This design was run with a modified .lib file in place of the original IHP SG13G2 PDK's. Gate delays, capacitances and power were changed (see the excerpt below), so these are not the results of the original IHP SG13G2. The PDK's .lef, .gds and wire RC files are unchanged.

==> src/rtl/scmi_mbox_doorbell_master.sv <==
// AXI-Lite master for the SCMI shared-memory mailbox: writes the message, rings the doorbell,
// waits for the completion pulse, reads the response word back and returns it with a status.

package scmi_mbox_doorbell_master_pkg;

  typedef struct packed {
    logic [63:0] addr;
    logic [2:0]  prot;
  } axi_lite_ax_t;

  typedef struct packed {
    logic [31:0] data;
    logic [3:0]  strb;
  } axi_lite_w_t;

  typedef struct packed {
    logic [1:0] resp;
  } axi_lite_b_t;

  typedef struct packed {
    logic [31:0] data;
    logic [1:0]  resp;
  } axi_lite_r_t;

  typedef struct packed {
    axi_lite_ax_t aw;
    logic         aw_valid;
    axi_lite_w_t  w;
    logic         w_valid;
    logic         b_ready;
    axi_lite_ax_t ar;
    logic         ar_valid;
    logic         r_ready;
  } axi_lite_req_t;

  typedef struct packed {
    logic        aw_ready;
    logic        w_ready;
    axi_lite_b_t b;
    logic        b_valid;
    logic        ar_ready;
    axi_lite_r_t r;
    logic        r_valid;
  } axi_lite_resp_t;

endpackage

module scmi_mbox_doorbell_master
  import scmi_mbox_doorbell_master_pkg::*;
#(
  parameter int unsigned                AXI_ADDR_WIDTH  = 64,
  parameter logic [AXI_ADDR_WIDTH-1:0]  MBOX_BASE       = '0,
  parameter logic [AXI_ADDR_WIDTH-1:0]  MSG_OFFSET      = 'h20,
  parameter logic [AXI_ADDR_WIDTH-1:0]  DOORBELL_OFFSET = 'h24,
  parameter int unsigned                TIMEOUT_CYCLES  = 1024
) (
  input  logic           clk_i,
  input  logic           rst_i,
  input  logic           req_valid_i,
  output logic           req_ready_o,
  input  logic [31:0]    req_msg_i,
  output logic           rsp_valid_o,
  input  logic           rsp_ready_i,
  output logic [31:0]    rsp_data_o,
  output logic [1:0]     rsp_err_o,
  input  logic           completion_irq_i,
  output axi_lite_req_t  axi_lite_mbox_req_o,
  input  axi_lite_resp_t axi_lite_mbox_rsp_i
);

  localparam logic [63:0] MSG_ADDR = 64'(MBOX_BASE + MSG_OFFSET);
  localparam logic [63:0] DB_ADDR  = 64'(MBOX_BASE + DOORBELL_OFFSET);
  localparam int unsigned TW       = (TIMEOUT_CYCLES < 2) ? 1 : $clog2(TIMEOUT_CYCLES + 1);
  localparam logic [TW-1:0] TIMER_LAST = TW'(TIMEOUT_CYCLES - 1);

  localparam logic [1:0] ERR_OK      = 2'd0;
  localparam logic [1:0] ERR_BUS     = 2'd1;
  localparam logic [1:0] ERR_TIMEOUT = 2'd2;

  typedef enum logic [2:0] {
    IDLE,
    WR_MSG,
    WR_DB,
    WAIT_CMPL,
    RD_RSP,
    RESP
  } state_t;

  state_t        state_reg, state_next;
  logic          aw_valid_reg, aw_valid_next;
  logic          w_valid_reg, w_valid_next;
  logic          b_ready_reg, b_ready_next;
  logic          ar_valid_reg, ar_valid_next;
  logic          r_ready_reg, r_ready_next;
  logic [63:0]   aw_addr_reg, aw_addr_next;
  logic [31:0]   w_data_reg, w_data_next;
  logic [TW-1:0] timer_reg, timer_next;
  logic          rsp_valid_reg, rsp_valid_next;
  logic [31:0]   rsp_data_reg, rsp_data_next;
  logic [1:0]    rsp_err_reg, rsp_err_next;

  logic aw_hs, w_hs, ar_hs;

  assign aw_hs = aw_valid_reg & axi_lite_mbox_rsp_i.aw_ready;
  assign w_hs  = w_valid_reg & axi_lite_mbox_rsp_i.w_ready;
  assign ar_hs = ar_valid_reg & axi_lite_mbox_rsp_i.ar_ready;

  always_ff @(posedge clk_i) begin
    if (rst_i) begin
      state_reg     <= IDLE;
      aw_valid_reg  <= 1'b0;
      w_valid_reg   <= 1'b0;
      b_ready_reg   <= 1'b0;
      ar_valid_reg  <= 1'b0;
      r_ready_reg   <= 1'b0;
      aw_addr_reg   <= '0;
      w_data_reg    <= '0;
      timer_reg     <= '0;
      rsp_valid_reg <= 1'b0;
      rsp_data_reg  <= '0;
      rsp_err_reg   <= ERR_OK;
    end else begin
      state_reg     <= state_next;
      aw_valid_reg  <= aw_valid_next;
      w_valid_reg   <= w_valid_next;
      b_ready_reg   <= b_ready_next;
      ar_valid_reg  <= ar_valid_next;
      r_ready_reg   <= r_ready_next;
      aw_addr_reg   <= aw_addr_next;
      w_data_reg    <= w_data_next;
      timer_reg     <= timer_next;
      rsp_valid_reg <= rsp_valid_next;
      rsp_data_reg  <= rsp_data_next;
      rsp_err_reg   <= rsp_err_next;
    end
  end

  always_comb begin
    state_next     = state_reg;
    aw_valid_next  = aw_valid_reg;
    w_valid_next   = w_valid_reg;
    b_ready_next   = b_ready_reg;
    ar_valid_next  = ar_valid_reg;
    r_ready_next   = r_ready_reg;
    aw_addr_next   = aw_addr_reg;
    w_data_next    = w_data_reg;
    timer_next     = timer_reg;
    rsp_valid_next = rsp_valid_reg;
    rsp_data_next  = rsp_data_reg;
    rsp_err_next   = rsp_err_reg;

    case (state_reg)
      IDLE: begin
        if (req_valid_i) begin
          state_next    = WR_MSG;
          aw_valid_next = 1'b1;
          w_valid_next  = 1'b1;
          aw_addr_next  = MSG_ADDR;
          w_data_next   = req_msg_i;
          rsp_err_next  = ERR_OK;
        end
      end

      WR_MSG, WR_DB: begin
        if (aw_hs) aw_valid_next = 1'b0;
        if (w_hs)  w_valid_next  = 1'b0;
        if (!b_ready_reg) begin
          // B is only accepted once both address and data have been taken.
          b_ready_next = (!aw_valid_reg || aw_hs) && (!w_valid_reg || w_hs);
        end else if (axi_lite_mbox_rsp_i.b_valid) begin
          b_ready_next = 1'b0;
          if (axi_lite_mbox_rsp_i.b.resp != 2'b00) begin
            state_next     = RESP;
            rsp_valid_next = 1'b1;
            rsp_data_next  = '0;
            rsp_err_next   = ERR_BUS;
          end else if (state_reg == WR_MSG) begin
            state_next    = WR_DB;
            aw_valid_next = 1'b1;
            w_valid_next  = 1'b1;
            aw_addr_next  = DB_ADDR;
            w_data_next   = 32'h1;
          end else begin
            state_next = WAIT_CMPL;
            timer_next = '0;
          end
        end
      end

      WAIT_CMPL: begin
        // The pulse is checked first so it wins over the final timer cycle.
        if (completion_irq_i) begin
          state_next    = RD_RSP;
          ar_valid_next = 1'b1;
        end else if (timer_reg == TIMER_LAST) begin
          state_next     = RESP;
          rsp_valid_next = 1'b1;
          rsp_data_next  = '0;
          rsp_err_next   = ERR_TIMEOUT;
        end else begin
          timer_next = timer_reg + 1'b1;
        end
      end

      RD_RSP: begin
        if (ar_hs) ar_valid_next = 1'b0;
        if (!r_ready_reg) begin
          r_ready_next = !ar_valid_reg || ar_hs;
        end else if (axi_lite_mbox_rsp_i.r_valid) begin
          r_ready_next   = 1'b0;
          state_next     = RESP;
          rsp_valid_next = 1'b1;
          if (axi_lite_mbox_rsp_i.r.resp != 2'b00) begin
            rsp_data_next = '0;
            rsp_err_next  = ERR_BUS;
          end else begin
            rsp_data_next = axi_lite_mbox_rsp_i.r.data;
            rsp_err_next  = ERR_OK;
          end
        end
      end

      RESP: begin
        if (rsp_ready_i) begin
          rsp_valid_next = 1'b0;
          state_next     = IDLE;
        end
      end

      default: begin
        state_next = IDLE;
      end
    endcase
  end

  assign req_ready_o = (state_reg == IDLE);
  assign rsp_valid_o = rsp_valid_reg;
  assign rsp_data_o  = rsp_data_reg;
  assign rsp_err_o   = rsp_err_reg;

  always_comb begin
    axi_lite_mbox_req_o          = '0;
    axi_lite_mbox_req_o.aw.addr  = aw_addr_reg;
    axi_lite_mbox_req_o.aw.prot  = 3'b000;
    axi_lite_mbox_req_o.aw_valid = aw_valid_reg;
    axi_lite_mbox_req_o.w.data   = w_data_reg;
    axi_lite_mbox_req_o.w.strb   = 4'hF;
    axi_lite_mbox_req_o.w_valid  = w_valid_reg;
    axi_lite_mbox_req_o.b_ready  = b_ready_reg;
    axi_lite_mbox_req_o.ar.addr  = MSG_ADDR;
    axi_lite_mbox_req_o.ar.prot  = 3'b000;
    axi_lite_mbox_req_o.ar_valid = ar_valid_reg;
    axi_lite_mbox_req_o.r_ready  = r_ready_reg;
  end

endmodule

==> config.mk <==
export PLATFORM = ihp-sg13g2
export DESIGN_NAME = scmi_mbox_doorbell_master
export DESIGN_NICKNAME = d
export VERILOG_FILES = /design/src/rtl/scmi_mbox_doorbell_master.sv
export SDC_FILE = /design/constraint.sdc
export NUM_CORES = 1
export LEC_CHECK = 0
export BUFFER_PORTS_ARGS = -buffer_cell sg13g2_buf_2
export CORE_ASPECT_RATIO = 1.1
export CORE_MARGIN = 20
export CORE_UTILIZATION = 48
export DETAILED_ROUTE_END_ITERATION = 12
export LIB_FILES = /design/modified/sg13g2_stdcell_typ_1p20V_25C.lib
export PLACE_DENSITY = 0.86
export SYNTH_ARGS = -nofsm -noshare
export SYNTH_HDL_FRONTEND = slang
export SYNTH_SLANG_ARGS = --single-unit
==> constraint.sdc <==
create_clock -name clk_i -period 2.8 [get_ports clk_i]
set_clock_uncertainty 0.1 [all_clocks]
set_input_delay 0.14 -clock clk_i [delete_from_list [all_inputs] [get_ports clk_i]]
set_output_delay 0.14 -clock clk_i [all_outputs]
set_load 0.02 [all_outputs]
==> ihp-sg13g2_excerpts/config.mk <==
# Excerpt of ihp-sg13g2/config.mk
# The design's config.mk overrides what is set with ?=.
export DONT_USE_CELLS += \
sg13g2_lgcp_1 \
sg13g2_sighold \
sg13g2_slgcp_1 \
sg13g2_dfrbp_2
export CORE_MARGIN ?= 17.5
export PLACE_DENSITY ?= 0.65
export MIN_ROUTING_LAYER    ?= Metal2
export MAX_ROUTING_LAYER    ?= Metal5
==> ihp-sg13g2_excerpts/tech.lef <==
# Excerpt of ihp-sg13g2/lef/sg13g2_tech.lef
LAYER Metal2
  TYPE ROUTING ;
  DIRECTION VERTICAL ;
  PITCH 0.48 ;
  WIDTH 0.20 ;
END Metal2
LAYER Metal3
  TYPE ROUTING ;
  DIRECTION HORIZONTAL ;
  PITCH 0.42 ;
  WIDTH 0.20 ;
END Metal3
LAYER Metal4
  TYPE ROUTING ;
  DIRECTION VERTICAL ;
  PITCH 0.48 ;
  WIDTH 0.20 ;
END Metal4
LAYER Metal5
  TYPE ROUTING ;
  DIRECTION HORIZONTAL ;
  PITCH 0.42 ;
  WIDTH 0.20 ;
END Metal5
# Excerpt of ihp-sg13g2/lef/sg13g2_stdcell.lef
SITE CoreSite
  CLASS CORE ;
  SIZE 0.48 BY 3.78 ;
END CoreSite
==> ihp-sg13g2_excerpts/setRC.tcl <==
# Excerpt of ihp-sg13g2/setRC.tcl
# kohm/um and pF/um, for estimates until the routed wires are extracted.
set_layer_rc -layer Metal2 -resistance 2.53519E-03 -capacitance 1.69121E-04
set_layer_rc -layer Metal3 -resistance 1.54329E-03 -capacitance 1.82832E-04
set_layer_rc -layer Metal4 -resistance 6.31424E-04 -capacitance 1.66454E-04
set_layer_rc -layer Metal5 -resistance 6.84051E-04 -capacitance 8.57431E-05
set_wire_rc -signal -resistance 2.07259E-03 -capacitance 1.73072E-04
set_wire_rc -clock -resistance 2.48603E-03 -capacitance 1.44812E-04
==> ihp-sg13g2_excerpts/modified/cells.lib <==
/* Modified .lib (not the original IHP SG13G2 values) */
/* Excerpt of the modified library that the flow read. Cells: for some kinds of gate, the type with
   the most total area after synthesis of the first run. It also covers part of the worst setup path
   after synthesis of the first run. Delay tables are given for some arcs of that path, cut to the
   rows and columns near its slews and loads. Of an arc's conditions, only those that set its delay
   on the path are kept. Further tables are examples, with their first few index points only.
   Everything else is left out. */
/* /design/modified/sg13g2_stdcell_typ_1p20V_25C.lib (modified) */
library (sg13g2_stdcell_typ_1p20V_25C) {
  delay_model : table_lookup;
  capacitive_load_unit (1,pf);
  leakage_power_unit : "1pW";
  time_unit : "1ns";
  voltage_unit : "1V";
  input_threshold_pct_fall : 50;
  input_threshold_pct_rise : 50;
  nom_voltage : 1.2;
  output_threshold_pct_fall : 50;
  output_threshold_pct_rise : 50;
  slew_lower_threshold_pct_fall : 20;
  slew_lower_threshold_pct_rise : 20;
  slew_upper_threshold_pct_fall : 80;
  slew_upper_threshold_pct_rise : 80;
  power_lut_template (POWER_7x7ds1) {
    variable_1 : input_transition_time;
    variable_2 : total_output_net_capacitance;
  }
  lu_table_template (TIMING_DELAY_7x7ds1) {
    variable_1 : input_net_transition;
    variable_2 : total_output_net_capacitance;
  }
  power_lut_template (passive_POWER_7x1ds1) {
    variable_1 : input_transition_time;
  }
  cell (sg13g2_a21oi_1) {
    area : 9.072;
    cell_leakage_power : 132.793;
    pin (Y) {
      direction : "output";
      function : "!((A1*A2)+B1)";
    }
    pin (A1) {
      direction : "input";
      capacitance : 0.00412907;
    }
    pin (A2) {
      direction : "input";
      capacitance : 0.0041778;
    }
    pin (B1) {
      direction : "input";
      capacitance : 0.00394326;
    }
  }
  cell (sg13g2_a221oi_1) {
    area : 14.5152;
    pin (Y) {
      direction : "output";
      function : "!((A1*A2)+(B1*B2)+C1)";
      timing () {
        related_pin : "A2";
        timing_sense : negative_unate;
        timing_type : combinational;
        when : "(A1 * B1 * !B2 * !C1)";
        cell_rise (TIMING_DELAY_7x7ds1) {
          index_1 ("0.0186, 0.0966, 0.174");
          index_2 ("0.001, 0.0234, 0.039");
          values ( \
            "0.174373, 0.46787, 0.669598", \
            "0.218865, 0.51421, 0.716243", \
            "0.249091, 0.548636, 0.750991" \
          );
        }
      }
    }
    pin (A1) {
      direction : "input";
      capacitance : 0.00406417;
    }
    pin (A2) {
      direction : "input";
      capacitance : 0.00411338;
    }
    pin (B1) {
      direction : "input";
      capacitance : 0.00400661;
    }
    pin (B2) {
      direction : "input";
      capacitance : 0.00413821;
    }
    pin (C1) {
      direction : "input";
      capacitance : 0.00391258;
    }
  }
  cell (sg13g2_and2_1) {
    area : 9.072;
    cell_leakage_power : 233.937;
    pin (X) {
      direction : "output";
      function : "(A*B)";
      timing () {
        related_pin : "B";
        timing_sense : positive_unate;
        timing_type : combinational;
        cell_fall (TIMING_DELAY_7x7ds1) {
          index_1 ("0.0966, 0.174");
          index_2 ("0.001, 0.0234, 0.039");
          values ( \
            "0.153838, 0.244927, 0.300538", \
            "0.190962, 0.28418, 0.339981" \
          );
        }
      }
    }
    pin (A) {
      direction : "input";
      capacitance : 0.00305107;
    }
    pin (B) {
      direction : "input";
      capacitance : 0.00304334;
    }
  }
  cell (sg13g2_buf_1) {
    area : 7.2576;
    cell_leakage_power : 159.96;
    pin (X) {
      direction : "output";
      function : "A";
      internal_power () {
        related_pin : "A";
        rise_power (POWER_7x7ds1) {
          index_1 ("0.0186, 0.0966, 0.174");
          index_2 ("0.001, 0.0234");
          values ( \
            "0.00971451, 0.0104115", \
            "0.00925318, 0.00982449", \
            "0.00931777, 0.00973687" \
          );
        }
      }
    }
    pin (A) {
      direction : "input";
      capacitance : 0.00221812;
    }
  }
  cell (sg13g2_buf_16) {
    area : 45.36;
    pin (X) {
      direction : "output";
      function : "A";
      timing () {
        related_pin : "A";
        timing_sense : positive_unate;
        timing_type : combinational;
        cell_fall (TIMING_DELAY_7x7ds1) {
          index_1 ("0.0186, 0.0966");
          index_2 ("0.001, 0.3744");
          values ( \
            "0.099103, 0.203409", \
            "0.157246, 0.263584" \
          );
        }
      }
    }
    pin (A) {
      direction : "input";
      capacitance : 0.0167089;
    }
  }
  cell (sg13g2_dfrbpq_1) {
    area : 48.9888;
    cell_leakage_power : 730.038;
    pin (Q) {
      direction : "output";
      function : "IQ";
      timing () {
        related_pin : "CLK";
        timing_sense : non_unate;
        timing_type : rising_edge;
        cell_fall (TIMING_DELAY_7x7ds1) {
          index_1 ("0.0186, 0.0966");
          index_2 ("0.001, 0.0234");
          values ( \
            "0.212913, 0.288583", \
            "0.264814, 0.340657" \
          );
        }
      }
    }
    pin (CLK) {
      direction : "input";
      capacitance : 0.00296356;
      internal_power () {
        rise_power (passive_POWER_7x1ds1) {
          index_1 ("0.0186, 0.0966");
          values ( \
            "0.0102735, 0.00991427" \
          );
        }
      }
    }
    pin (D) {
      direction : "input";
      capacitance : 0.00151899;
    }
    pin (RESET_B) {
      direction : "input";
      capacitance : 0.00544273;
    }
    ff (IQ,IQN) {
      clear : "RESET_B'";
      clocked_on : "CLK";
      next_state : "D";
    }
  }
  cell (sg13g2_inv_1) {
    area : 5.4432;
    cell_leakage_power : 56.0728;
    pin (Y) {
      direction : "output";
      function : "!(A)";
      timing () {
        related_pin : "A";
        timing_sense : negative_unate;
        timing_type : combinational;
        cell_rise (TIMING_DELAY_7x7ds1) {
          index_1 ("0.0186, 0.0966, 0.174");
          index_2 ("0.001, 0.0234");
          values ( \
            "0.0300245, 0.123949", \
            "0.0581568, 0.185973", \
            "0.0722106, 0.235104" \
          );
        }
      }
    }
    pin (A) {
      direction : "input";
      capacitance : 0.00349829;
    }
  }
  cell (sg13g2_mux2_1) {
    area : 18.144;
    cell_leakage_power : 300.534;
    pin (X) {
      direction : "output";
      function : "(!S*A0)+(S*A1)";
      timing () {
        related_pin : "S";
        timing_sense : negative_unate;
        timing_type : combinational;
        when : "(A0 * !A1)";
        cell_rise (TIMING_DELAY_7x7ds1) {
          index_1 ("0.0186, 0.0966");
          index_2 ("0.001, 0.0234, 0.039");
          values ( \
            "0.147919, 0.236549, 0.292463", \
            "0.190545, 0.279308, 0.33524" \
          );
        }
      }
      internal_power () {
        related_pin : "S";
        rise_power (POWER_7x7ds1) {
          index_1 ("0.0186, 0.0966, 0.174");
          index_2 ("0.001, 0.0234, 0.039");
          values ( \
            "0.00998445, 0.0104031, 0.0104334", \
            "0.00988397, 0.0102814, 0.0103456", \
            "0.00984965, 0.0101692, 0.010237" \
          );
        }
      }
    }
    pin (A0) {
      direction : "input";
      capacitance : 0.00280836;
    }
    pin (A1) {
      direction : "input";
      capacitance : 0.00291346;
    }
    pin (S) {
      direction : "input";
      capacitance : 0.00510081;
    }
  }
  cell (sg13g2_nand2_1) {
    area : 7.2576;
    cell_leakage_power : 113.744;
    pin (Y) {
      direction : "output";
      function : "!(A*B)";
    }
    pin (A) {
      direction : "input";
      capacitance : 0.00349198;
    }
    pin (B) {
      direction : "input";
      capacitance : 0.00360353;
    }
  }
  cell (sg13g2_nand3b_1) {
    area : 12.7008;
    pin (Y) {
      direction : "output";
      function : "!(!A_N*B*C)";
      timing () {
        related_pin : "B";
        timing_sense : negative_unate;
        timing_type : combinational;
        cell_fall (TIMING_DELAY_7x7ds1) {
          index_1 ("0.174, 0.3294");
          index_2 ("0.001, 0.0234");
          values ( \
            "0.152905, 0.400982", \
            "0.189208, 0.484723" \
          );
        }
      }
    }
    pin (A_N) {
      direction : "input";
      capacitance : 0.0026893;
    }
    pin (B) {
      direction : "input";
      capacitance : 0.00359744;
    }
    pin (C) {
      direction : "input";
      capacitance : 0.00361771;
    }
  }
  cell (sg13g2_nor2b_1) {
    area : 9.072;
    cell_leakage_power : 112.022;
    pin (Y) {
      direction : "output";
      function : "!(A+!B_N)";
      timing () {
        related_pin : "A";
        timing_sense : negative_unate;
        timing_type : combinational;
        cell_rise (TIMING_DELAY_7x7ds1) {
          index_1 ("0.0186, 0.0966");
          index_2 ("0.001, 0.0234");
          values ( \
            "0.0399139, 0.189939", \
            "0.0658271, 0.229797" \
          );
        }
      }
    }
    pin (A) {
      direction : "input";
      capacitance : 0.00362512;
    }
    pin (B_N) {
      direction : "input";
      capacitance : 0.00280975;
    }
  }
  cell (sg13g2_o21ai_1) {
    area : 9.072;
    cell_leakage_power : 135.505;
    pin (Y) {
      direction : "output";
      function : "!((A1+A2)*B1)";
      timing () {
        related_pin : "A1";
        timing_sense : negative_unate;
        timing_type : combinational;
        cell_rise (TIMING_DELAY_7x7ds1) {
          index_1 ("0.0186, 0.0966, 0.174");
          index_2 ("0.001, 0.0234");
          values ( \
            "0.0782046, 0.261644", \
            "0.111558, 0.299557", \
            "0.133244, 0.332005" \
          );
        }
      }
    }
    pin (A1) {
      direction : "input";
      capacitance : 0.00407958;
    }
    pin (A2) {
      direction : "input";
      capacitance : 0.00404213;
    }
    pin (B1) {
      direction : "input";
      capacitance : 0.00388365;
    }
  }
  cell (sg13g2_or2_1) {
    area : 9.072;
    cell_leakage_power : 113.746;
    pin (X) {
      direction : "output";
      function : "(A+B)";
      timing () {
        related_pin : "A";
        timing_sense : positive_unate;
        timing_type : combinational;
        cell_rise (TIMING_DELAY_7x7ds1) {
          index_1 ("0.0186, 0.0966");
          index_2 ("0.001, 0.0234");
          values ( \
            "0.0958234, 0.20798", \
            "0.159002, 0.272048" \
          );
        }
      }
    }
    pin (A) {
      direction : "input";
      capacitance : 0.00244406;
    }
    pin (B) {
      direction : "input";
      capacitance : 0.00227415;
    }
  }
  cell (sg13g2_tiehi) {
    area : 7.2576;
    cell_leakage_power : 96.9704;
    pin (L_HI) {
      direction : "output";
      function : "1";
    }
  }
  cell (sg13g2_xor2_1) {
    area : 14.5152;
    cell_leakage_power : 195.906;
    pin (X) {
      direction : "output";
      function : "(A^B)";
      timing () {
        related_pin : "A";
        timing_sense : positive_unate;
        timing_type : combinational;
        when : "!B";
        cell_fall (TIMING_DELAY_7x7ds1) {
          index_1 ("0.0186, 0.0966");
          index_2 ("0.001, 0.0234");
          values ( \
            "0.134992, 0.229753", \
            "0.179536, 0.275859" \
          );
        }
      }
    }
    pin (A) {
      direction : "input";
      capacitance : 0.00649216;
    }
    pin (B) {
      direction : "input";
      capacitance : 0.00580324;
    }
  }
}
(results with the modified .lib)
Word level (Yosys, flattened, before mapping)
Cells that the tools add are included.

Equality and inequality tests: 22. Bitwise operators: 3. Multiplexer cells: 78. Add/subtract/negate cells: 1. Reduce and logical (&&, ||, !) cells: 25.

Operator list (count): two-way mux 32 bit (13); two-way mux 64 bit (5); one-hot mux 64 bit (2 select lines) (1); one-hot mux 32 bit (3 select lines) (1); two-way mux 11 bit (6); one-hot mux 32 bit (2 select lines) (1); != test 2 bit (second input constant) (15); two-way mux 1 bit (27); two-way mux 3 bit (9); one-hot mux 11 bit (2 select lines) (1); AND reduction 9 bit (2); two-way mux 2 bit (8); one-hot mux 3 bit (5 select lines) (1); AND reduction 7 bit (2); adder 11 x 1 -> 11 bit (second input constant) (1); == test 11 x 10 -> 1 bit (second input constant) (1); nonzero test 2 bit (5); one-hot mux 2 bit (4 select lines) (1); AND reduction 8 bit (1); nonzero test 4 bit (2); == test 3 x 2 -> 1 bit (second input constant) (2); == test 3 bit (second input constant) (2); one-hot mux 1 bit (2 select lines) (3); AND reduction 6 bit (1); other kinds (12) (18).

Bits of input ports: 78. Register bits: 150. Output and inout bits: 211.

Depth between registers and ports, before layout
Gate-level depths: netlist of the first run.

Word-level depth: 7. Mapped depth: 9. Mapped depth without buffers: 5.

Least setup slack after synthesis of the first run
No wires, ideal clock.

Path kind: register to register. Start: register state_reg[0]. End: register rsp_data_reg[10] (netlist: rsp_data_o[10]). Clock period less this slack: 2.196 ns. Library setup time: 0.167 ns. Buffers on the path: 4. Stages on the path, launching flop included: 10. Data required time: 2.533 ns. Arrival: 1.929 ns. Path slack: 0.604 ns. Cells stage by stage: dfrbpq_1 -> buf_8 -> xor2_1 -> and2_1 -> buf_4 -> a221oi_1 -> nand3b_1 -> buf_8 -> buf_16 -> mux2_1.

Longest elaborated chain between the ends: 4.

RTL lines: from (decl) (line 89) `state_t state_reg, state_next;`; from (signal assigned) (line 123) `state_reg <= state_next;`; == test 3 x 1 -> 1 bit / == test 3 x 2 -> 1 bit (equally long branches) (line 152) `case (state_reg)`; OR reduction 2 bit (line 152); != test 2 bit (no source line) / nonzero test 3 bit (equally long branches); AND reduction 8 bit (no source line); to (signal assigned) (line 133) `rsp_data_reg <= rsp_data_next;`; to (decl) (line 99) `logic [31:0] rsp_data_reg, rsp_data_next;`.

Several ways; a longest one is shown, not always the timed one. A chain may end at the register's enable or synchronous reset.

Worst setup path after layout of the first run
Start: register state_reg[2]. End: register rsp_data_reg[2] (netlist: rsp_data_o[2]).

Same word-level chain as after synthesis.

Cells and area after synthesis of the first run, for the excerpt's cell types
Cells by type: dfrbpq_1 (count 88, total area 4311.0 sq um); buf_1 (count 158, total area 1146.7 sq um); mux2_1 (count 34, total area 616.9 sq um); a21oi_1 (count 56, total area 508.0 sq um); and2_1 (count 41, total area 372.0 sq um); nor2b_1 (count 37, total area 335.7 sq um); nand2_1 (count 45, total area 326.6 sq um); o21ai_1 (count 16, total area 145.2 sq um); buf_16 (count 3, total area 136.1 sq um); a221oi_1 (count 6, total area 87.1 sq um); inv_1 (count 12, total area 65.3 sq um); or2_1 (count 6, total area 54.4 sq um); nand3b_1 (count 3, total area 38.1 sq um); xor2_1 (count 1, total area 14.5 sq um); tiehi (count 1, total area 7.3 sq um); other types (18) (count 114, total area 1112.0 sq um); all cells (count 621, total area 9276.8 sq um).

Worst setup path after synthesis of the first run, arc by arc
No wires, ideal clock.

Path kind: register to register. Clock arrival at the launching flip-flop: 0.0000 ns.

Arc by arc: dfrbpq_1 (arc CLK -> Q, edges rise -> fall, input slew 0.0000 ns, fanout 1, output load 0.0082 pF, cell delay 0.2250 ns, output arrival 0.2250 ns); buf_8 (arc A -> X, edges fall -> fall, input slew 0.0487 ns, fanout 7, output load 0.0250 pF, cell delay 0.1348 ns, output arrival 0.3599 ns); xor2_1 (arc A -> X, edges fall -> fall, input slew 0.0407 ns, fanout 3, output load 0.0094 pF, cell delay 0.1833 ns, output arrival 0.5432 ns); and2_1 (arc B -> X, edges fall -> fall, input slew 0.1185 ns, fanout 1, output load 0.0035 pF, cell delay 0.1745 ns, output arrival 0.7176 ns); buf_4 (arc A -> X, edges fall -> fall, input slew 0.0405 ns, fanout 6, output load 0.0228 pF, cell delay 0.1384 ns, output arrival 0.8560 ns); a221oi_1 (arc A2 -> Y, edges fall -> rise, input slew 0.0517 ns, fanout 2, output load 0.0068 pF, cell delay 0.2694 ns, output arrival 1.1253 ns); nand3b_1 (arc B -> Y, edges rise -> fall, input slew 0.2307 ns, fanout 1, output load 0.0082 pF, cell delay 0.2521 ns, output arrival 1.3774 ns); buf_8 (arc A -> X, edges fall -> fall, input slew 0.1838 ns, fanout 6, output load 0.0644 pF, cell delay 0.2367 ns, output arrival 1.6142 ns); buf_16 (arc A -> X, edges fall -> fall, input slew 0.0707 ns, fanout 10, output load 0.0505 pF, cell delay 0.1520 ns, output arrival 1.7662 ns); mux2_1 (arc S -> X, edges fall -> rise, input slew 0.0424 ns, fanout 1, output load 0.0015 pF, cell delay 0.1630 ns, output arrival 1.9291 ns).

Arrival: 1.9291 ns. Data required time: 2.5327 ns. Path slack: 0.6036 ns.

(results with the modified .lib)
==> results of run 1 <==
==> cell type report <==
class	instances	area [µm²]	share of cell area
Clock buffer	17	749	0.0575
Inverter	12	65.3	0.00501
Sequential cell	88	4310	0.331
Clock inverter	8	43.5	0.00334
Tie cell	224	1630	0.125
Timing Repair Buffer	273	2900	0.223
Multi-Input combinational cell	334	3340	0.256
==> layout by cell type, fill, tap and decap left out, types with 34 or more instances in the layout <==
master,count
buf_1,49
buf_2,154
tiehi,93
dfrbpq_1,88
dlygate4sd3_1,69
nand2_1,45
tielo,131
mux2_1,34
and2_1,41
a21oi_1,56
nor2b_1,37
==> how the worst min path moves through the flow <==
stage / cells past startpoint / slack, ns / endpoint / from
after floorplan: 1 / 0.17 / ar_valid_reg / axi_lite_mbox_rsp_i[35]
after global placement: 2 / 0.30 / timer_reg[10] / timer_reg[10]
after detailed placement: 2 / 0.32 / timer_reg[10] / timer_reg[10]
after CTS: 3 / 0.02 / r_ready_reg / axi_lite_mbox_rsp_i[0]
after global routing: 3 / 0.04 / r_ready_reg / axi_lite_mbox_rsp_i[0]
final: 3 / 0.05 / r_ready_reg / axi_lite_mbox_rsp_i[0]
==> per-stage QoR <==
step	hold WS (ns)	utilization	power, mW
after floorplan	0.173	-	2.96
after global placement	0.302	0.602	3.02
after detailed placement	0.325	0.602	3.04
after CTS	0.0156	0.706	5.05
after global routing	0.0447	0.706	5.23
final	0.0461	0.706	5.07
==> power by group <==
group          switching, mW  internal (mW)
logic                  0.686          0.663
registers             0.0617           1.74
clock network          0.418           1.50
total                   1.17           3.91
==> metal layers <==
| layer | vias up | share of wire | track usage |
|---|---|---|---|
| Metal1 | 2422 | - | - |
| Metal5 | - | 0 | 0 |
| Metal4 | 0 | 0.047 | 0.00397 |
| Metal2 | 2113 | 0.59 | 0.303 |
| Metal3 | 159 | 0.36 | 0.136 |
==> logic make-up after synthesis <==
kind of cell    count (synthesis)  synth area share
xor+xnor                        1           0.00156
compound gates                 85            0.0886
simple gates                  214             0.203
flops                          88             0.465
buf+inv                       197             0.174
other cells                     2           0.00156
mux                            34            0.0665
==> timing repair <==
action / 4_1_cts / 5_1_grt
endpoints found under the hold margin: 70 / 0
resized for setup: 0 / 0
hold buffers: 69 / 0
==> tightest hold or removal path, cell delays in order <==
cell and delay, ns:
buf_2 0.08, and2_1 0.20, a221oi_1 0.15
==> impl_metrics.ini, run 1 <==
[outcome]
status = finished with violations
violations = max-fanout violations

[clocking]
ctsRootBufferMaster = buf_8
cts_tree = built
cts_sinks = 88
clockBufferDepth = 2
cts_buffers = 17
cts.clk_slew.worst_paths_ns = 0.05
postCtsSetupBuffers = 0
htreeDepth = 4
clock_latency_ns = 0.49

[timing]
drv_fanout = 1
fin_crit_sh = 0.954
rsz0062_at_grt = false
final.setup.tns_ns = 0
tightest_slew_ns = 0.430
min_period_ns = 2.67
fin_ws_ns = 0.129
maxSlewViolCount = 0
finalSetupViolations = 0
report.final.hold_viol_count = 0
slew_headroom = 0.828
clock.fmax_mhz = 374

[global_routing]
globalRouteTotalUtil = 0.106
antenna_found_initial = 0
grt_max_degree = 17
grt_overflow = 0
grt_pass1_wl_mm = 36.6
grt_pass1_vias = 4727

[worst_setup_path]
critPathCapture = rsp_data_o[2]
required_ns = 3.02
critPathMaxFanout = 8
endpoint_kind = register
r2r_start = state_reg[2]
r2r.worst_path.cells = 6
slowest_stage = nand3b_1
cp.depth = 6
cp_top_family = simple AND/OR/NAND/NOR gates
startpoint = state_reg[2]
ff2ff_setup_slack_ns = 0.13
path_cells = inv_1, and2_1, a221oi_1, nand3b_1, buf_1, mux2_1
start_kind = register
cp_data_arrival_time_ns = 2.90
path_class = register to register
cp_num_buf_inv = 2
r2r-end = rsp_data_o[2]
slowest_delay_ns = 0.51

[power_and_ir_drop]
power.leakage_nw = 684
p_per_area_nw_per_um2 = 389
peakVddDrop_v = 0.00579

[route]
vias_per_cell = 4.91
dr_total_vias = 4694
wl_metal4_mm = 1.22
wire_per_inst_um = 27.0
dr_wl_metal3_mm = 9.30
drt-total-wl_mm = 25.8
drc = 0
drtAntennaViolNets = 0
wl_metal2_mm = 15.3
firstDrtPassIters = 4
drt_iter0_drc = 304

[placed_design]
dp_slack_ns = 0.234
gp_congestion = 0.591
port-buffer-count = 152
post-place-cells = 862
dp_hpwl_mm = 19.0
place_area_um2 = 11100

[floorplanning]
die_h_um = 186
initial_utilization = 0.503
die_area_um2 = 32100
n_tap_cell = 0
die_x_um = 173
io_pins = 289
core_um2 = 18500
rows = 37

[synthesis]
ys_types = 33
yosysMostFrequentCell = buf_1
yosysSeqAreaShare = 0.465
synth_flop_cell = dfrbpq_1
yosys.area.top_type = dfrbpq_1
netlist_area_um2 = 9280
synthCells = 621
synth_area_leaders = dfrbpq_1 46%, buf_1 12%, mux2_1 6.6%, a21oi_1 5.5%, and2_1 4.0%
ys_warn_count = 1
ys_seq_elements = 88
yosys-top-cells-count = 158 x buf_1, 88 x dfrbpq_1, 56 x a21oi_1, 45 x nand2_1, 41 x and2_1
netlist.area_leader.share = 0.465
syn-mean-instance-area_um2 = 14.9

[finish]
area_delta_synth_final_pct = 40.5
n_antenna_cell = 0
fill_cells = 828
instances_no_fill = 956
finalNetCount = 1028
final_area_um2 = 13000
final_layout_size_suffix_gt1_frac = 0.182

[hold_path]
min_path_type = primary input to register

[job]
maxCapViolCount = 0
No activity file was read; power rests on OpenSTA's default activity.
==> inputs of run 2 (changes only) <==
--- a/config.mk
+++ b/config.mk
@@ -6,12 +6,15 @@
 export NUM_CORES = 1
 export LEC_CHECK = 0
 export BUFFER_PORTS_ARGS = -buffer_cell sg13g2_buf_2
+export CELL_PAD_IN_SITES_DETAIL_PLACEMENT = 1
+export CELL_PAD_IN_SITES_GLOBAL_PLACEMENT = 2
 export CORE_ASPECT_RATIO = 1.1
 export CORE_MARGIN = 20
-export CORE_UTILIZATION = 48
+export CORE_UTILIZATION = 28
 export DETAILED_ROUTE_END_ITERATION = 12
+export GPL_TIMING_DRIVEN = 0
 export LIB_FILES = /design/modified/sg13g2_stdcell_typ_1p20V_25C.lib
-export PLACE_DENSITY = 0.86
+export PLACE_DENSITY = 0.85
 export SYNTH_ARGS = -nofsm -noshare
 export SYNTH_HDL_FRONTEND = slang
 export SYNTH_SLANG_ARGS = --single-unit
(results with the modified .lib)
==> run 2 against run 1 <==
Net effect:
- the flow still finishes with violations (max-fanout violations)
- clock power about the same
- register-to-register slack better by 0.05 ns
- worst setup slack better by 0.047 ns
- via count up 5.6%
- total power up 9.2%
- critical path depth up 4
- first-iteration DRC count down 16%
- sequential share of layout area down 3.4 points
- critical path type unchanged
- largest cell class is now non-clock buffers
- largest power group unchanged
==> impl_metrics.ini, run 2 (synthesized netlist as in run 1, its figures left out) <==
[outcome]
status = finished with violations
violations = max-fanout violations

[finish]
final_common_cell = buf_1
instances_no_fill = 1123
area_delta_synth_final_pct = 56.5
fill_cells = 2332
final_layout_size_suffix_gt1_frac = 0.188
finalNetCount = 1195
n_antenna_cell = 0
layout_common_cells = 180 x buf_1, 174 x buf_2, 131 x tielo

[placed_design]
post-place-cells = 1022
dp_slack_ns = -0.320
gp_congestion = 0.556
port-buffer-count = 151
dp_hpwl_mm = 22.4

[timing]
fin_crit_sh = 0.937
maxSlewViolCount = 0
min_period_ns = 2.62
slew_headroom = 0.818
finalSetupViolations = 0
clock.fmax_mhz = 381
report.final.hold_viol_count = 0
drv_fanout = 1
fin_ws_ns = 0.175
tightest_slew_ns = 0.456

[power_and_ir_drop]
clockPowerShare = 0.349
switching_share = 0.225
p_per_area_nw_per_um2 = 382
power.leakage_nw = 1750
intPower_mw = 4.29
p_total_mw = 5.54
power.share.combinational = 0.328
seq_power_share = 0.323
peakVddDrop_v = 0.00651
p_sw_mw = 1.25

[route]
dr_wl_metal3_mm = 11.6
wl_metal4_um = 692
dr_total_vias = 4955
drt_iter0_drc = 256
vias_per_cell = 4.41
drc = 0
wl_metal2_mm = 16.3
wire_per_inst_um = 25.5
drt-total-wl_mm = 28.6
firstDrtPassIters = 4
drtAntennaViolNets = 0

[clocking]
clockBufferDepth = 2
cts_tree = built
htreeDepth = 4
cts.clk_slew.worst_paths_ns = 0.05
cts_sinks = 88
ctsRootBufferMaster = buf_8
clock_latency_ns = 0.50
cts_buffers = 17

[worst_setup_path]
critPathMaxFanout = 8
path_class = register to register
r2r.worst_path.cells = 10
cp_data_arrival_time_ns = 2.87
endpoint_kind = register
r2r_start = state_reg[0]
required_ns = 3.04
start_kind = register
ff2ff_setup_slack_ns = 0.18
r2r-end = rsp_data_o[20]

[floorplanning]
n_tap_cell = 0
io_pins = 289
core_um2 = 32100
die_x_um = 214
die_h_um = 231
rows = 49
die_area_um2 = 49300
initial_utilization = 0.289

[global_routing]
grt_pass1_vias = 5297
globalRouteTotalUtil = 0.0767
grt_max_degree = 17
grt_pass1_wl_mm = 41.7
grt_overflow = 0
antenna_found_initial = 0

[hold_path]
whs_endpoint = rsp_err_o[0]
hold_start = axi_lite_mbox_rsp_i[2]
min_path_type = primary input to register
worstHoldPathCells = 4

[job]
maxCapViolCount = 0
## run 2: changes by cell type in the layout (fill, tap and decap cells not counted), sizes merged
cell and delta:
dlygate4sd3 +1, buf +166
## run 2: per-layer routing
| layer | vias to the layer above | share of wire | GRT usage |
|---|---|---|---|
| Metal1 | 2752 | - | - |
| Metal2 | 2146 | 0.57 | 0.205 |
| Metal3 | 57 | 0.41 | 0.110 |
| Metal4 | 0 | 0.024 | 0.00159 |
| Metal5 | - | 0 | 0 |
## run 2: per-stage QoR
stage	area, µm²	hold slack, ns	setup TNS [ns]	utilization
2_1_floorplan	10900	0.173	0	-
3_3_place_gp	12300	0.304	0	0.382
3_5_place_dp	12500	0.303	-6.97	0.388
4_1_cts	14400	0.0366	0	0.449
6_report	14500	0.0611	0	0.452
5_1_grt	14500	0.0549	-0.0184	0.452
## run 2: worst max-delay path, stage by stage (launching register included)
cell	delay (ns)
dfrbpq_1	0.26
buf_8	0.14
or2_1	0.18
buf_1	0.21
nor3_1	0.37
a221oi_1	0.20
nand3b_1	0.19
buf_8	0.21
buf_16	0.14
buf_4	0.20
mux2_1	0.24
## run 2: repair_timing
action	in CTS	in global routing
setup endpoints to repair	53	54
hold endpoints to repair	69	0
setup buffers	1	6
hold buffers	70	0
gates resized for setup	11	13
pin swaps	2	4
## run 2: final cells by class
cell class                      count  area, µm²  area share
Sequential cell                    88       4310       0.297
Multi-Input combinational cell    334       3340       0.230
Timing Repair Buffer              256       2840       0.196
Tie cell                          224       1630       0.112
Buffer                            184       1540       0.106
Clock buffer                       17        749      0.0516
Inverter                           12       65.3     0.00450
Clock inverter                      8       43.5     0.00300
## run 2: how the worst max path moves through the flow
stage	from	end	slack, ns	depth (start not counted)
after global placement	timer_reg[0]	rsp_data_o[24]	0.37	9
after floorplan	state_reg[0]	rsp_data_o[10]	0.60	9
after CTS	state_reg[1]	rsp_data_o[24]	0.02	11
after global routing	state_reg[0]	w_data_reg[31]	-0.02	10
final	state_reg[0]	rsp_data_o[20]	0.18	10
after detailed placement	state_reg[0]	w_data_reg[4]	-0.32	11
## run 2: power groups by stage
stage	sequential, mW	clock, mW	combinational (mW)
final	1.79	1.93	1.82
after global routing	1.80	2.02	1.94
after CTS	1.79	1.96	1.73
after detailed placement	1.82	0	1.61
after global placement	1.81	0	1.53
after floorplan	1.87	0	1.10
==> inputs of run 3 (changes only) <==
--- a/config.mk
+++ b/config.mk
@@ -14,6 +14,7 @@
 export DETAILED_ROUTE_END_ITERATION = 12
 export GPL_TIMING_DRIVEN = 0
 export LIB_FILES = /design/modified/sg13g2_stdcell_typ_1p20V_25C.lib
+export MAX_ROUTING_LAYER = Metal4
 export PLACE_DENSITY = 0.85
 export SYNTH_ARGS = -nofsm -noshare
 export SYNTH_HDL_FRONTEND = slang
(results with the modified .lib)
==> run 3 against run 2 <==
Net effect:
- the run still ends with max-fanout violations unresolved
- die area unchanged
- register-to-register slack worse by 0.05 ns
- sequential power about the same
- worst setup slack worse by 0.048 ns
- hold slack worse by 0.0049 ns
- clock power about the same
==> impl_metrics.ini, run 3 (synthesized netlist as in run 1, its figures left out) <==
[route]
drt_iter0_drc = 241
vias_per_cell = 4.43
dr_total_vias = 4974
firstDrtPassIters = 4
wl_metal2_mm = 16.4
drt-total-wl_mm = 28.7
wire_per_inst_um = 25.5
wl_metal4_um = 636
drtAntennaViolNets = 0
drc = 0
dr_wl_metal3_mm = 11.6

[worst_setup_path]
r2r.worst_path.cells = 10
slowest_stage = nor3_1
start_kind = register
cp_num_buf_inv = 5
ff2ff_setup_slack_ns = 0.13
cpMostUsedCell = buf_8
path_cells = buf_8, or2_1, buf_1, nor3_1, a221oi_1, nand3b_1, buf_8, buf_16, buf_4, mux2_1
cp.depth = 10
cp_data_arrival_time_ns = 2.91
startpoint = state_reg[0]
r2r_start = state_reg[0]
endpoint_kind = register
slowest_delay_ns = 0.39
cp_top_family = buffers and inverters
critPathMaxFanout = 8
r2r-end = rsp_data_o[20]
required_ns = 3.04
critPathCapture = rsp_data_o[20]
path_class = register to register

[floorplanning]
die_area_um2 = 49300
io_pins = 289
die_x_um = 214
rows = 49
n_tap_cell = 0
initial_utilization = 0.289
die_h_um = 231
core_um2 = 32100

[clocking]
cts_sinks = 88
cts.clk_slew.worst_paths_ns = 0.05
ctsRootBufferMaster = buf_8
clockBufferDepth = 2
cts_buffers = 17
htreeDepth = 4
cts_tree = built
clock_latency_ns = 0.50

[timing]
maxSlewViolCount = 0
fin_ws_ns = 0.127
slew_headroom = 0.812
fin_crit_sh = 0.954
report.final.hold_viol_count = 0
tightest_slew_ns = 0.472
final.setup.tns_ns = 0
whs_ns = 0.0562
rsz0062_at_grt = true
min_period_ns = 2.67
finalSetupViolations = 0
drv_fanout = 1
clock.fmax_mhz = 374

[placed_design]
port-buffer-count = 151
gp_congestion = 0.695
dp_hpwl_mm = 22.4
dp_slack_ns = -0.320

[hold_path]
min_path_type = primary input to register

[job]
maxCapViolCount = 0

[finish]
regArea_um2 = 4310
finalNetCount = 1195
fill_cells = 2330
utilization = 0.453
multiInputGateArea_um2 = 3340
layout_common_cells = 180 x buf_1, 173 x buf_2, 131 x tielo
area_delta_synth_final_pct = 56.7
n_antenna_cell = 0
final_common_cell = buf_1
final_layout_size_suffix_gt1_frac = 0.188

[power_and_ir_drop]
peakVddDrop_v = 0.00649
p_per_area_nw_per_um2 = 382
p_total_mw = 5.56
power.leakage_nw = 1750

[outcome]
status = finished with violations
violations = max-fanout violations

[global_routing]
grt_max_degree = 17
top_usage_layer = Metal2
globalRouteTotalUtil = 0.106
metal2_usage = 0.202
grt_pass1_vias = 5342
metal3_usage = 0.112
grt_overflow = 0
antenna_found_initial = 0
gr-usage-metal4 = 0.00203
grt_pass1_wl_mm = 41.8
run 3: cell count changes in the layout (fill, tap and decap cells not counted):
cell	delta
buf_2	-1
buf_4	-1
buf_8	+2
run 3: per-stage QoR:
| stage | std cells | area (µm²) |
|---|---|---|
| 6_report | 1123 | 14500 |
| 3_3_place_gp | 994 | 12300 |
| 4_1_cts | 1118 | 14400 |
| 5_1_grt | 1123 | 14500 |
| 3_5_place_dp | 1022 | 12500 |
| 2_1_floorplan | 843 | 10900 |
run 3: where the power goes:
part | internal (mW) | total [mW] | switching, mW
Combinational | 1.07 | 1.84 | 0.774
Clock | 1.50 | 1.93 | 0.426
Sequential | 1.74 | 1.79 | 0.0483
run 3: final cells by class:
cell class,count,area share
Clock inverter,8,0.00299
Sequential cell,88,0.297
Timing Repair Buffer,256,0.195
Inverter,12,0.00449
Clock buffer,17,0.0515
Buffer,184,0.108
Tie cell,224,0.112
Multi-Input combinational cell,334,0.230
run 3: what timing repair did:
action                                 CTS  global route
setup endpoints to repair               53            54
pin swaps                                2             6
setup buffers                            1             6
resized for setup                       11            14
hold buffers                            70             0
endpoints found under the hold margin   69             0
run 3: worst min path at each step:
| stage | startpoint | endpoint | slack, ns | cells past startpoint |
|---|---|---|---|---|
| 2_1_floorplan | axi_lite_mbox_rsp_i[35] | ar_valid_reg | 0.17 | 1 |
| 3_3_place_gp | timer_reg[10] | timer_reg[10] | 0.30 | 2 |
| 3_5_place_dp | timer_reg[10] | timer_reg[10] | 0.30 | 2 |
| 4_1_cts | req_valid_i | aw_valid_reg | 0.04 | 4 |
| 5_1_grt | axi_lite_mbox_rsp_i[2] | rsp_err_o[0] | 0.05 | 4 |
| 6_report | req_valid_i | aw_valid_reg | 0.06 | 4 |
run 3: routing by layer:
metal / up-vias / part of all wire
Metal5: - / 0
Metal2: 2160 / 0.57
Metal3: 63 / 0.41
Metal4: 0 / 0.022
Metal1: 2751 / -
run 3: worst register-to-register path: stages, from the launching register on:
cell      delay, ns
dfrbpq_1       0.26
buf_8          0.14
or2_1          0.19
buf_1          0.21
nor3_1         0.39
a221oi_1       0.22
nand3b_1       0.19
buf_8          0.21
buf_16         0.14
buf_4          0.20
mux2_1         0.24
